### src/rtl/xpt_sequencer.sv
// Execution-phase sequencer: counts XPT phases, runs the three-phase opcode
// fetch (CM1), latches the opcode into OP and selects the instruction table
// (ITABLE). Decoder requests are honoured only while ITABLE is set.
// Wait=1 freezes every register; RESET has priority over everything.
module xpt_sequencer (
    input  logic       CLK,
    input  logic       RESET,
    input  logic       Wait,
    input  logic [7:0] DataIn,
    input  logic       PR_Reset_XPT,
    input  logic       P2_Set_CM1,
    input  logic       P2_Reset_ITABLE,
    input  logic       Pa_Ophd,
    output logic [3:0] XPT,
    output logic [3:0] notXPT,
    output logic       CM1,
    output logic       ITABLE,
    output logic [7:0] OP,
    output logic       DecEnable,
    output logic [7:0] Retired,
    output logic       Fault
);

    localparam logic [3:0] XPT_MAX       = 4'hF;
    localparam logic [3:0] XPT_FETCH_END = 4'd2;

    logic [3:0] xpt_q,     xpt_d;
    logic       cm1_q,     cm1_d;
    logic       itable_q,  itable_d;
    logic [7:0] op_q,      op_d;
    logic [7:0] retired_q, retired_d;
    logic       fault_q,   fault_d;

    // Decoder requests only count once the instruction table is selected.
    logic q_reset_xpt;
    logic q_set_cm1;
    logic q_reset_itable;
    logic q_ophd;
    logic fetch_edge;

    assign q_reset_xpt    = itable_q & PR_Reset_XPT;
    assign q_set_cm1      = itable_q & P2_Set_CM1;
    assign q_reset_itable = itable_q & P2_Reset_ITABLE;
    assign q_ophd         = itable_q & Pa_Ophd;
    assign fetch_edge     = cm1_q & (xpt_q == XPT_FETCH_END);

    // Next-state logic: hold by default, update only on an advancing edge.
    always_comb begin
        xpt_d     = xpt_q;
        cm1_d     = cm1_q;
        itable_d  = itable_q;
        op_d      = op_q;
        retired_d = retired_q;
        fault_d   = fault_q;

        if (!Wait) begin
            // Phase counter: decoder return-to-zero beats increment; saturate at 15.
            if (q_reset_xpt) begin
                xpt_d = 4'd0;
            end else if (xpt_q != XPT_MAX) begin
                xpt_d = xpt_q + 4'd1;
            end

            // End of fetch: latch opcode, leave CM1, enter the instruction table.
            if (fetch_edge) begin
                op_d     = DataIn;
                itable_d = 1'b1;
                cm1_d    = 1'b0;
            end

            // Decoder requests are applied after the fetch update so they win.
            if (q_set_cm1) begin
                cm1_d = 1'b1;
            end
            if (q_reset_itable) begin
                itable_d = 1'b0;
            end

            if (q_ophd) begin
                retired_d = retired_q + 8'd1;
            end

            // Sticky fault: running off the end of XPT, or ending an
            // instruction without returning XPT to zero.
            if (!q_reset_xpt && ((xpt_q == XPT_MAX) || q_ophd)) begin
                fault_d = 1'b1;
            end
        end
    end

    // State register with synchronous reset overriding Wait.
    always_ff @(posedge CLK) begin
        if (RESET) begin
            xpt_q     <= 4'd0;
            cm1_q     <= 1'b1;
            itable_q  <= 1'b0;
            op_q      <= 8'h00;
            retired_q <= 8'h00;
            fault_q   <= 1'b0;
        end else begin
            xpt_q     <= xpt_d;
            cm1_q     <= cm1_d;
            itable_q  <= itable_d;
            op_q      <= op_d;
            retired_q <= retired_d;
            fault_q   <= fault_d;
        end
    end

    assign XPT       = xpt_q;
    assign notXPT    = ~xpt_q;
    assign CM1       = cm1_q;
    assign ITABLE    = itable_q;
    assign OP        = op_q;
    assign Retired   = retired_q;
    assign Fault     = fault_q;
    assign DecEnable = itable_q & ~Wait & ~fault_q;

endmodule

### config.mk
export PLATFORM = ihp-sg13g2
export DESIGN_NAME = xpt_sequencer
export DESIGN_NICKNAME = d
export VERILOG_FILES = /design/src/rtl/xpt_sequencer.sv
export SDC_FILE = /design/constraint.sdc
export NUM_CORES = 1
export LEC_CHECK = 0
export ABC_AREA = 1
export ABC_CLOCK_PERIOD_IN_PS = 1600
export BUFFER_PORTS_ARGS = -buffer_cell sg13g2_buf_4
export CORE_MARGIN = 25
export CORE_UTILIZATION = 25
export DETAILED_ROUTE_END_ITERATION = 12
export GPL_TIMING_DRIVEN = 0
export PLACE_DENSITY = 0.42
export SLEW_MARGIN = 20
export SYNTH_ARGS = -nofsm -noshare
export SYNTH_HDL_FRONTEND = slang
export SYNTH_SLANG_ARGS = --single-unit
### constraint.sdc
create_clock -name CLK -period 1.6 [get_ports CLK]
set_clock_uncertainty 0.05 [all_clocks]
set_input_delay 0.24 -clock CLK [delete_from_list [all_inputs] [get_ports CLK]]
set_output_delay 0.24 -clock CLK [all_outputs]
set_load 0.05 [all_outputs]
==> flow_summary.toml, run 1 <==
[outcome]
status = "completed"

[clock_network]
cts_tree = "done"
cts-root-buf = "buf_4"
cts_resized = 0
clk_pin_slew_ns = 0.05
cts_setup_buffers = 0
hold_buffers = 0
cts_sinks = 23
numCtsBuffers = 5
h-tree-depth = 2
cts_buffer_depth = 2
clk_latency_ns = 0.19

[floorplanning]
row_count = 23
die_w_microns = 139.4
die_h_microns = 139.4
start_util_pct = 25.85
io_pins = 43
die-area_sq_um = 19420
taps = 0
coreArea_sq_um = 7720

[run]
maxCapViolCount = 0

[grt]
antenna_found_initial = 0
grt_max_degree = 9
first_global_vias = 1044
grt_use_total_pct = 3.289
grt_first_pass_wirelength_microns = 6962
grt-ovfl-total = 0

[pwr]
vdd_drop_max_uv = 3158
p_int_w = 0.0009522
power_frac_seq_pct = 69.3
p_comb_share_pct = 9.8
powerDensity_nw_per_um2 = 402.6
pwr-share-clk_pct = 21.0
p_sw_w = 0.0001980
p_leak_nw = 314.6
switching_share_pct = 17.21

[worst_hold_path]
hold_path_end = "Fault$_SDFFE_PP0P_"
min_path_type = "primary input to register"
holdPathStages = 2
min-delay-start = "RESET"

[synth]
yosysUniqueCellTypes = 24
yosysTopAreaCell = "dfrbpq_1"
ys_seq_elements = 23
yosysWarnings = 1
ys.flop_type = "dfrbpq_1"
synth_common_cells = "dfrbpq_1 (23), inv_1 (19), a21oi_1 (17)"
yosysMostFrequentCell = "dfrbpq_1"
synth_cells = 127
avgSynthCellArea_sq_um = 15.72
syn_area_sq_um = 1996
ys_seq_area_share_pct = 56.46
synth_top_cell_area_share_pct = 56.46
synth.area.top_cells = "dfrbpq_1 (56%), a21oi_1 (7.7%), inv_1 (5.2%), nor2_1 (5.1%), o21ai_1 (4.5%)"

[sta]
rsz0062_at_grt = "false"
min_period_ns = 1.322
slew_headroom_pct = 93.00
drv_fanout = 0
fin_ws_ns = 0.2780
finalSetupTns_ns = 0
finalSetupViolCount = 0
hold_viol = 0
fin_crit_sh_pct = 82.62
worst_pin_slew_ns = 0.1755
max_freq_mhz = 756.4
maxSlewViolCount = 0

[drt]
drtAntennaViolNets = 0
via_count = 944
wl_per_cell_microns = 22.63
routed_via_density = 4.720
drt_iter0_drc = 68
drc = 0
finalWirelength_microns = 4525
drtPass1Iterations = 3

[critical_path]
critPathRequiredTime_ns = 1.60
max_stage_delay_ns = 0.23
cp_cell_sequence = "inv_2, nor2_1, nand4_1, buf_4, buf_1, buf_4, buf_1, a221oi_1"
crit_path_top_delay_cell = "dfrbpq_1"
path_max_fanout = 8
crit_path_end_kind = "register"
worstRegToRegCells = 8
crit_arrival_ns = 1.32
worstReg2RegStart = "XPT[1]$_SDFFE_PP0P_"
r2r-end = "ITABLE$_SDFFE_PP0P_"
timing_worst_setup_path_type = "register to register"
cp-start-kind = "register"
r2r_slack_ns = 0.28

[finish]
n_antenna_cell = 0
drive_gt1_share_pct = 30.00
syn2layout_area_growth_pct = 43.18
finalNetCount = 216
final_cells = 200

[placed_design]
gp_congestion = 0.5096
post-place-ws_ns = 0.2079
port_buffers = 41
dpl.cell_count = 194
place_hpwl_microns = 3856
[through the flow]
stage               utilization (%)  hold WS (ns)   power, W  instance area (sq um)
finish                        37.02        0.1430   0.001151                   2858
global route                  37.02        0.1396   0.001196                   2858
CTS                           37.02        0.1422   0.001168                   2858
detailed placement            36.00        0.2335  0.0009213                   2780
global placement              35.63        0.2287  0.0009190                   2751
floorplan                         -        0.2732  0.0008669                   2156
[cells by family after synthesis]
logic type             after synthesis  share of synthesized area, %
and+or+nand+nor                     47                         20.55
AOI/OAI and AO/OA                   29                         13.54
buffers and inverters               27                         9.091
DFF                                 23                         56.46
other                                1                        0.3636
[placed cells by master, fill, tap and decap left out, types with 2 or more instances in the layout]
master | netlist | routed
a21oi_1 | 17 | 17
tiehi | 1 | 23
nor2b_1 | 3 | 3
o21ai_1 | 10 | 10
nor3_1 | 6 | 6
dfrbpq_1 | 23 | 23
nor2_2 | 2 | 2
inv_1 | 19 | 20
nand2_2 | 2 | 2
nand4_1 | 2 | 2
nor2b_2 | 2 | 2
and2_1 | 2 | 2
nand2_1 | 9 | 9
nor2_1 | 14 | 14
inv_2 | 3 | 3
buf_4 | 2 | 48
buf_1 | 1 | 5
nand3_1 | 3 | 3
[power by group through the flow]
stage | Combinational [W] | Sequential, W | Clock (W)
2_1_floorplan | 0.0000386 | 0.000828 | 0
3_3_place_gp | 0.000112 | 0.000807 | 0
3_5_place_dp | 0.000114 | 0.000808 | 0
4_1_cts | 0.000114 | 0.000797 | 0.000257
5_1_grt | 0.000123 | 0.000797 | 0.000276
6_report | 0.000112 | 0.000797 | 0.000241
[state kept, by name (all words and copies together), names as in the netlist]
signal	count
XPT	4
CM1	1
ITABLE	1
Fault	1
OP	8
Retired	8
[worst max-delay path, delay by kind of cell, from the launching register on]
kind / cells / cell delay, ns
simple gates: 2 / 0.18
buf+inv: 5 / 0.56
compound gates: 1 / 0.16
flops: 1 / 0.23
[how the worst max path moves through the flow]
stage                                   start                       to  cells past startpoint
after global placement                   Wait  Retired[6]$_SDFFE_PP0P_                     10
final                     XPT[1]$_SDFFE_PP0P_      ITABLE$_SDFFE_PP0P_                      8
after detailed placement                 Wait      ITABLE$_SDFFE_PP0P_                      8
after global routing      XPT[1]$_SDFFE_PP0P_      ITABLE$_SDFFE_PP0P_                      8
after CTS                 XPT[1]$_SDFFE_PP0P_      ITABLE$_SDFFE_PP0P_                      8
after floorplan           ITABLE$_SDFFE_PP0P_                DecEnable                      4
[final cells by class]
| class | instances | area [sq um] |
|---|---|---|
| plain buffers | 4 | 45.36 |
| clock buffers | 5 | 72.58 |
| clock inverters | 1 | 5.443 |
| fillers | 523 | 4863 |
| inverters | 23 | 136.1 |
| multi-input cells | 76 | 680.4 |
| flip-flops and latches | 23 | 1127 |
| tie cells | 23 | 166.9 |
| repair buffers | 45 | 624.2 |
[routing by layer]
metal | vias up | wire length [microns] | share of wire, % | track usage, %
Metal2 | 389 | 2434 | 54 | 7.678
Metal1 | 555 | - | - | -
Metal5 | - | 0 | 0 | 0
Metal3 | 0 | 2090 | 46 | 5.682
Metal4 | 0 | 0 | 0 | 0
(Power assumes the default switching activity.)
==> run 2: changes to the inputs <==
--- a/config.mk
+++ b/config.mk
@@ -6,13 +6,13 @@
 export NUM_CORES = 1
 export LEC_CHECK = 0
 export ABC_AREA = 1
-export ABC_CLOCK_PERIOD_IN_PS = 1600
+export ABC_CLOCK_PERIOD_IN_PS = 1200
 export BUFFER_PORTS_ARGS = -buffer_cell sg13g2_buf_4
 export CORE_MARGIN = 25
 export CORE_UTILIZATION = 25
 export DETAILED_ROUTE_END_ITERATION = 12
 export GPL_TIMING_DRIVEN = 0
-export PLACE_DENSITY = 0.42
+export PLACE_DENSITY = 0.44
 export SLEW_MARGIN = 20
 export SYNTH_ARGS = -nofsm -noshare
 export SYNTH_HDL_FRONTEND = slang
==> constraint.sdc (replaced) <==
create_clock -name CLK -period 1.2 [get_ports CLK]
set_clock_uncertainty 0.05 [all_clocks]
set_input_delay 0.18 -clock CLK [delete_from_list [all_inputs] [get_ports CLK]]
set_output_delay 0.18 -clock CLK [all_outputs]
set_load 0.05 [all_outputs]
==> flow_summary.toml, run 2 (synthesis results as in run 1) <==
[outcome]
status = "completed"

[grt]
grt_max_degree = 9
grt-ovfl-total = 0
grt_first_pass_wirelength_microns = 7012
antenna_found_initial = 0
grt_use_total_pct = 3.381
first_global_vias = 1051

[floorplanning]
taps = 0
row_count = 23
coreArea_sq_um = 7720
die_h_microns = 139.4
start_util_pct = 25.85
io_pins = 43
die_w_microns = 139.4
die-area_sq_um = 19420

[finish]
nFillCells = 519
syn2layout_area_growth_pct = 45.64
multi_input_area_sq_um = 687.7
final_cell_mix = "buf_4 (49), tiehi (23), dfrbpq_1 (21)"
finalNetCount = 218
fin_area_sq_um = 2907
post-route-util_pct = 37.65
n_antenna_cell = 0
seqCellArea_sq_um = 1130
final_common_cell = "buf_4"
drive_gt1_share_pct = 32.67

[sta]
hold_viol = 0
drv_fanout = 0
rsz0062_at_grt = "false"
fin_crit_sh_pct = 90.49
min_period_ns = 1.086
finalSetupTns_ns = 0
max_freq_mhz = 920.9
slew_headroom_pct = 92.56
maxSlewViolCount = 0
finalSetupViolCount = 0
worst_pin_slew_ns = 0.1865

[drt]
dr_wl_metal3_microns = 2001
drc = 0
drt-metal2-wl_microns = 2590
metal4WireLength_microns = 0
drtPass1Iterations = 4
drt_iter0_drc = 43
wl_per_cell_microns = 22.73
routed_via_density = 4.723
drtAntennaViolNets = 0
via_count = 954
finalWirelength_microns = 4591

[clock_network]
clk_latency_ns = 0.19
cts_sinks = 23
cts_buffer_depth = 2
numCtsBuffers = 5
clk_pin_slew_ns = 0.05
cts_tree = "done"
cts-root-buf = "buf_4"
h-tree-depth = 2
hold_buffers = 0

[critical_path]
cp-start-kind = "register"
timing_worst_setup_path_type = "register to register"
critPathRequiredTime_ns = 1.20
crit_arrival_ns = 1.09
path_max_fanout = 8
crit_path_end_kind = "register"

[placed_design]
place_area_sq_um = 2780
place_hpwl_microns = 3900
port_buffers = 41
gp_congestion = 0.5174

[pwr]
powerDensity_nw_per_um2 = 530.2
vdd_drop_max_uv = 3761
p_leak_nw = 311.9

[run]
maxCapViolCount = 0

[worst_hold_path]
min_path_type = "primary input to register"
run 2: changes by cell type in the layout (fill, tap and decap cells not counted):
cell and delta:
dfrbpq_2 +2, nor2_1 -2, buf_4 +1, nor2_2 +2, buf_8 +1, dfrbpq_1 -2
run 2: worst max-delay path, stage by stage, from the launching register on:
cell	delay, ns
dfrbpq_2	0.21
inv_2	0.04
nor2_2	0.05
nand4_1	0.10
buf_4	0.11
buf_4	0.09
buf_4	0.09
buf_8	0.08
a221oi_1	0.13
run 2: area by class of cell:
| class | instances | area share, % |
|---|---|---|
| plain buffers | 4 | 1.561 |
| clock inverters | 1 | 0.1873 |
| clock buffers | 5 | 2.497 |
| repair buffers | 47 | 22.78 |
| inverters | 23 | 4.682 |
| flip-flops and latches | 23 | 38.89 |
| multi-input cells | 76 | 23.66 |
| tie cells | 23 | 5.743 |
run 2: per-layer routing:
metal	part of all wire, %	global-route usage (%)
Metal3	44	5.519
Metal5	0	0
Metal4	0	0
Metal2	56	8.310
run 2: what timing repair did:
action | 4_1_cts | 5_1_grt
gates resized for setup | 5 | 4
setup endpoints to repair | 8 | 3
setup buffers | 0 | 2
pin swaps | 1 | 1
run 2: power breakdown:
| part | total [W] | switching, W | internal (W) |
|---|---|---|---|
| clock network | 0.000322 | 0.000166 | 0.000156 |
| logic | 0.000154 | 0.0000903 | 0.0000639 |
| registers | 0.00106 | 0.00000966 | 0.00105 |
run 2: path summary, 6_finish.rpt:
path | from | end | slack [ns] | depth (start not counted)
worst max-delay path | XPT[1]$_SDFFE_PP0P_ | ITABLE$_SDFFE_PP0P_ | 0.11 | 8
worst min register to register | OP[2]$_SDFFE_PP0P_ | OP[2]$_SDFFE_PP0P_ | 0.24 | 2
worst min-delay path | RESET | Retired[0]$_SDFFE_PP0P_ | 0.09 | 2
worst max register to register | XPT[1]$_SDFFE_PP0P_ | ITABLE$_SDFFE_PP0P_ | 0.11 | 8
run 2: through the flow:
| stage | setup WS, ns | instances | hold slack, ns | power [W] |
|---|---|---|---|---|
| 4_1_cts | 0.01874 | 200 | 0.08626 | 0.001558 |
| 2_1_floorplan | 0.01827 | 149 | 0.2132 | 0.001156 |
| 5_1_grt | 0.006729 | 202 | 0.08213 | 0.001605 |
| 3_3_place_gp | 0.1714 | 190 | 0.2289 | 0.001225 |
| 6_report | 0.1141 | 202 | 0.08672 | 0.001541 |
| 3_5_place_dp | -0.1605 | 194 | 0.2341 | 0.001228 |
==> run 3: changes to the inputs <==
--- a/config.mk
+++ b/config.mk
@@ -12,7 +12,7 @@
 export CORE_UTILIZATION = 25
 export DETAILED_ROUTE_END_ITERATION = 12
 export GPL_TIMING_DRIVEN = 0
-export PLACE_DENSITY = 0.44
+export PLACE_DENSITY = 0.58
 export SLEW_MARGIN = 20
 export SYNTH_ARGS = -nofsm -noshare
 export SYNTH_HDL_FRONTEND = slang
==> flow_summary.toml, run 3 (synthesis results as in run 1) <==
[floorplanning]
die_h_microns = 139.4
io_pins = 43
coreArea_sq_um = 7720
die-area_sq_um = 19420
row_count = 23
start_util_pct = 25.85
taps = 0
die_w_microns = 139.4

[pwr]
p_int_w = 0.001276
pwr-share-clk_pct = 21.1
powerDensity_nw_per_um2 = 528.7
p_sw_w = 0.0002689
p_leak_nw = 308.7
vdd_drop_max_uv = 3530
power_frac_seq_pct = 68.9
switching_share_pct = 17.40
p_comb_share_pct = 10.1

[finish]
final_cell_mix = "buf_4 (48), tiehi (23), dfrbpq_1 (21)"
final_cells = 203
finalNetCount = 219
fin_area_sq_um = 2923
syn2layout_area_growth_pct = 46.45
drive_gt1_share_pct = 32.51
final_common_cell = "buf_4"
post-route-util_pct = 37.86
n_antenna_cell = 0

[clock_network]
clk_pin_slew_ns = 0.04
h-tree-depth = 2
numCtsBuffers = 5
cts_buffer_depth = 2
cts_tree = "done"
clk_latency_ns = 0.19
cts_sinks = 23
cts-root-buf = "buf_4"

[sta]
min_period_ns = 1.111
fin_crit_sh_pct = 92.62
finalSetupViolCount = 0
hold_viol = 0
rsz0062_at_grt = "false"
maxSlewViolCount = 0
slew_headroom_pct = 92.42
drv_fanout = 0
max_freq_mhz = 899.7
fin_ws_ns = 0.08854
worst_pin_slew_ns = 0.1901
whs_ns = 0.08045

[drt]
wl_per_cell_microns = 22.36
drtPass1Iterations = 4
via_count = 939
drtAntennaViolNets = 0
drc = 0
drt_iter0_drc = 32
finalWirelength_microns = 4539
routed_via_density = 4.626

[placed_design]
post-place-ws_ns = -0.2248
dpl.cell_count = 194
place_hpwl_microns = 3775
place_area_sq_um = 2780
gp_congestion = 0.5162
port_buffers = 41

[grt]
grt_max_degree = 9
grt-ovfl-total = 0
antenna_found_initial = 0
grt_first_pass_wirelength_microns = 6933
grt_use_total_pct = 3.304
first_global_vias = 1012

[critical_path]
crit_path_top_delay_cell = "dfrbpq_2"
crit_arrival_ns = 1.11
path_max_fanout = 8
worstRegToRegCells = 8
critPathRequiredTime_ns = 1.20
r2r_slack_ns = 0.09
cp-start-kind = "register"
worstReg2RegStart = "XPT[1]$_SDFFE_PP0P_"
timing_worst_setup_path_type = "register to register"
crit_path_end_kind = "register"
r2r-end = "ITABLE$_SDFFE_PP0P_"
max_stage_delay_ns = 0.21
cp_cell_sequence = "inv_2, nor2_2, nand4_1, buf_4, buf_8, buf_4, buf_8, a221oi_1"

[worst_hold_path]
hold_path_end = "Retired[0]$_SDFFE_PP0P_"
min_path_type = "primary input to register"
holdPathStages = 2
min-delay-start = "RESET"

[outcome]
status = "completed"

[run]
maxCapViolCount = 0
## run 3: cell count changes in the layout (fill, tap and decap cells not counted)
cell   before  now
buf_1       5    6
buf_4      49   48
buf_8       1    2
## run 3: cell type report
class / instances / area (sq um)
flip-flops and latches: 23 / 1130
plain buffers: 4 / 45.36
repair buffers: 48 / 678.6
clock buffers: 5 / 72.58
tie cells: 23 / 166.9
clock inverters: 1 / 5.443
inverters: 23 / 136.1
fillers: 533 / 4797
multi-input cells: 76 / 687.7
## run 3: power groups by stage
stage	sequential, W	combinational (W)	clock [W]
after CTS	0.00106	0.000153	0.000342
after floorplan	0.00110	0.0000515	0
after global placement	0.00108	0.000147	0
after global routing	0.00106	0.000170	0.000371
final	0.00106	0.000156	0.000326
after detailed placement	0.00108	0.000151	0
## run 3: worst max-delay path by stage
stage                     slack, ns                   to                 from  depth (start not counted)
final                          0.09  ITABLE$_SDFFE_PP0P_  XPT[1]$_SDFFE_PP0P_                          8
after CTS                     0.003  ITABLE$_SDFFE_PP0P_  XPT[1]$_SDFFE_PP0P_                          8
after floorplan                0.02  ITABLE$_SDFFE_PP0P_  XPT[1]$_SDFFE_PP0P_                          6
after detailed placement      -0.22  ITABLE$_SDFFE_PP0P_                 Wait                          8
after global placement         0.17     CM1$_SDFFE_PP1P_                 Wait                          7
after global routing          0.002  ITABLE$_SDFFE_PP0P_  XPT[1]$_SDFFE_PP0P_                          8
## run 3: stage by stage
step,TNS [ns],power (W)
floorplan,0,0.001156
detailed placement,-1.222,0.001227
finish,0,0.001545
global placement,0,0.001224
CTS,0,0.001558
global route,0,0.001605
## run 3: worst max-delay path, delay by kind of cell (launching register included)
family / cells / cell delay [ns]
buffers and inverters: 5 / 0.39
flip-flops: 1 / 0.21
AND/OR/NAND/NOR: 2 / 0.17
AO/OA/AOI/OAI: 1 / 0.14
## run 3: metal layers
layer	GRT usage [%]	up-vias	wire length, microns
Metal1	-	557	-
Metal2	7.444	380	2260
Metal3	5.917	2	2274
Metal4	0	0	4
Metal5	0	-	0
## run 3: what timing repair did
| item | 4_1_cts | 5_1_grt |
|---|---|---|
| pin swaps | 1 | 3 |
| resized for setup | 5 | 5 |
| setup endpoints to repair | 8 | 3 |
| setup buffers | 1 | 2 |
| hold buffers | 0 | 0 |
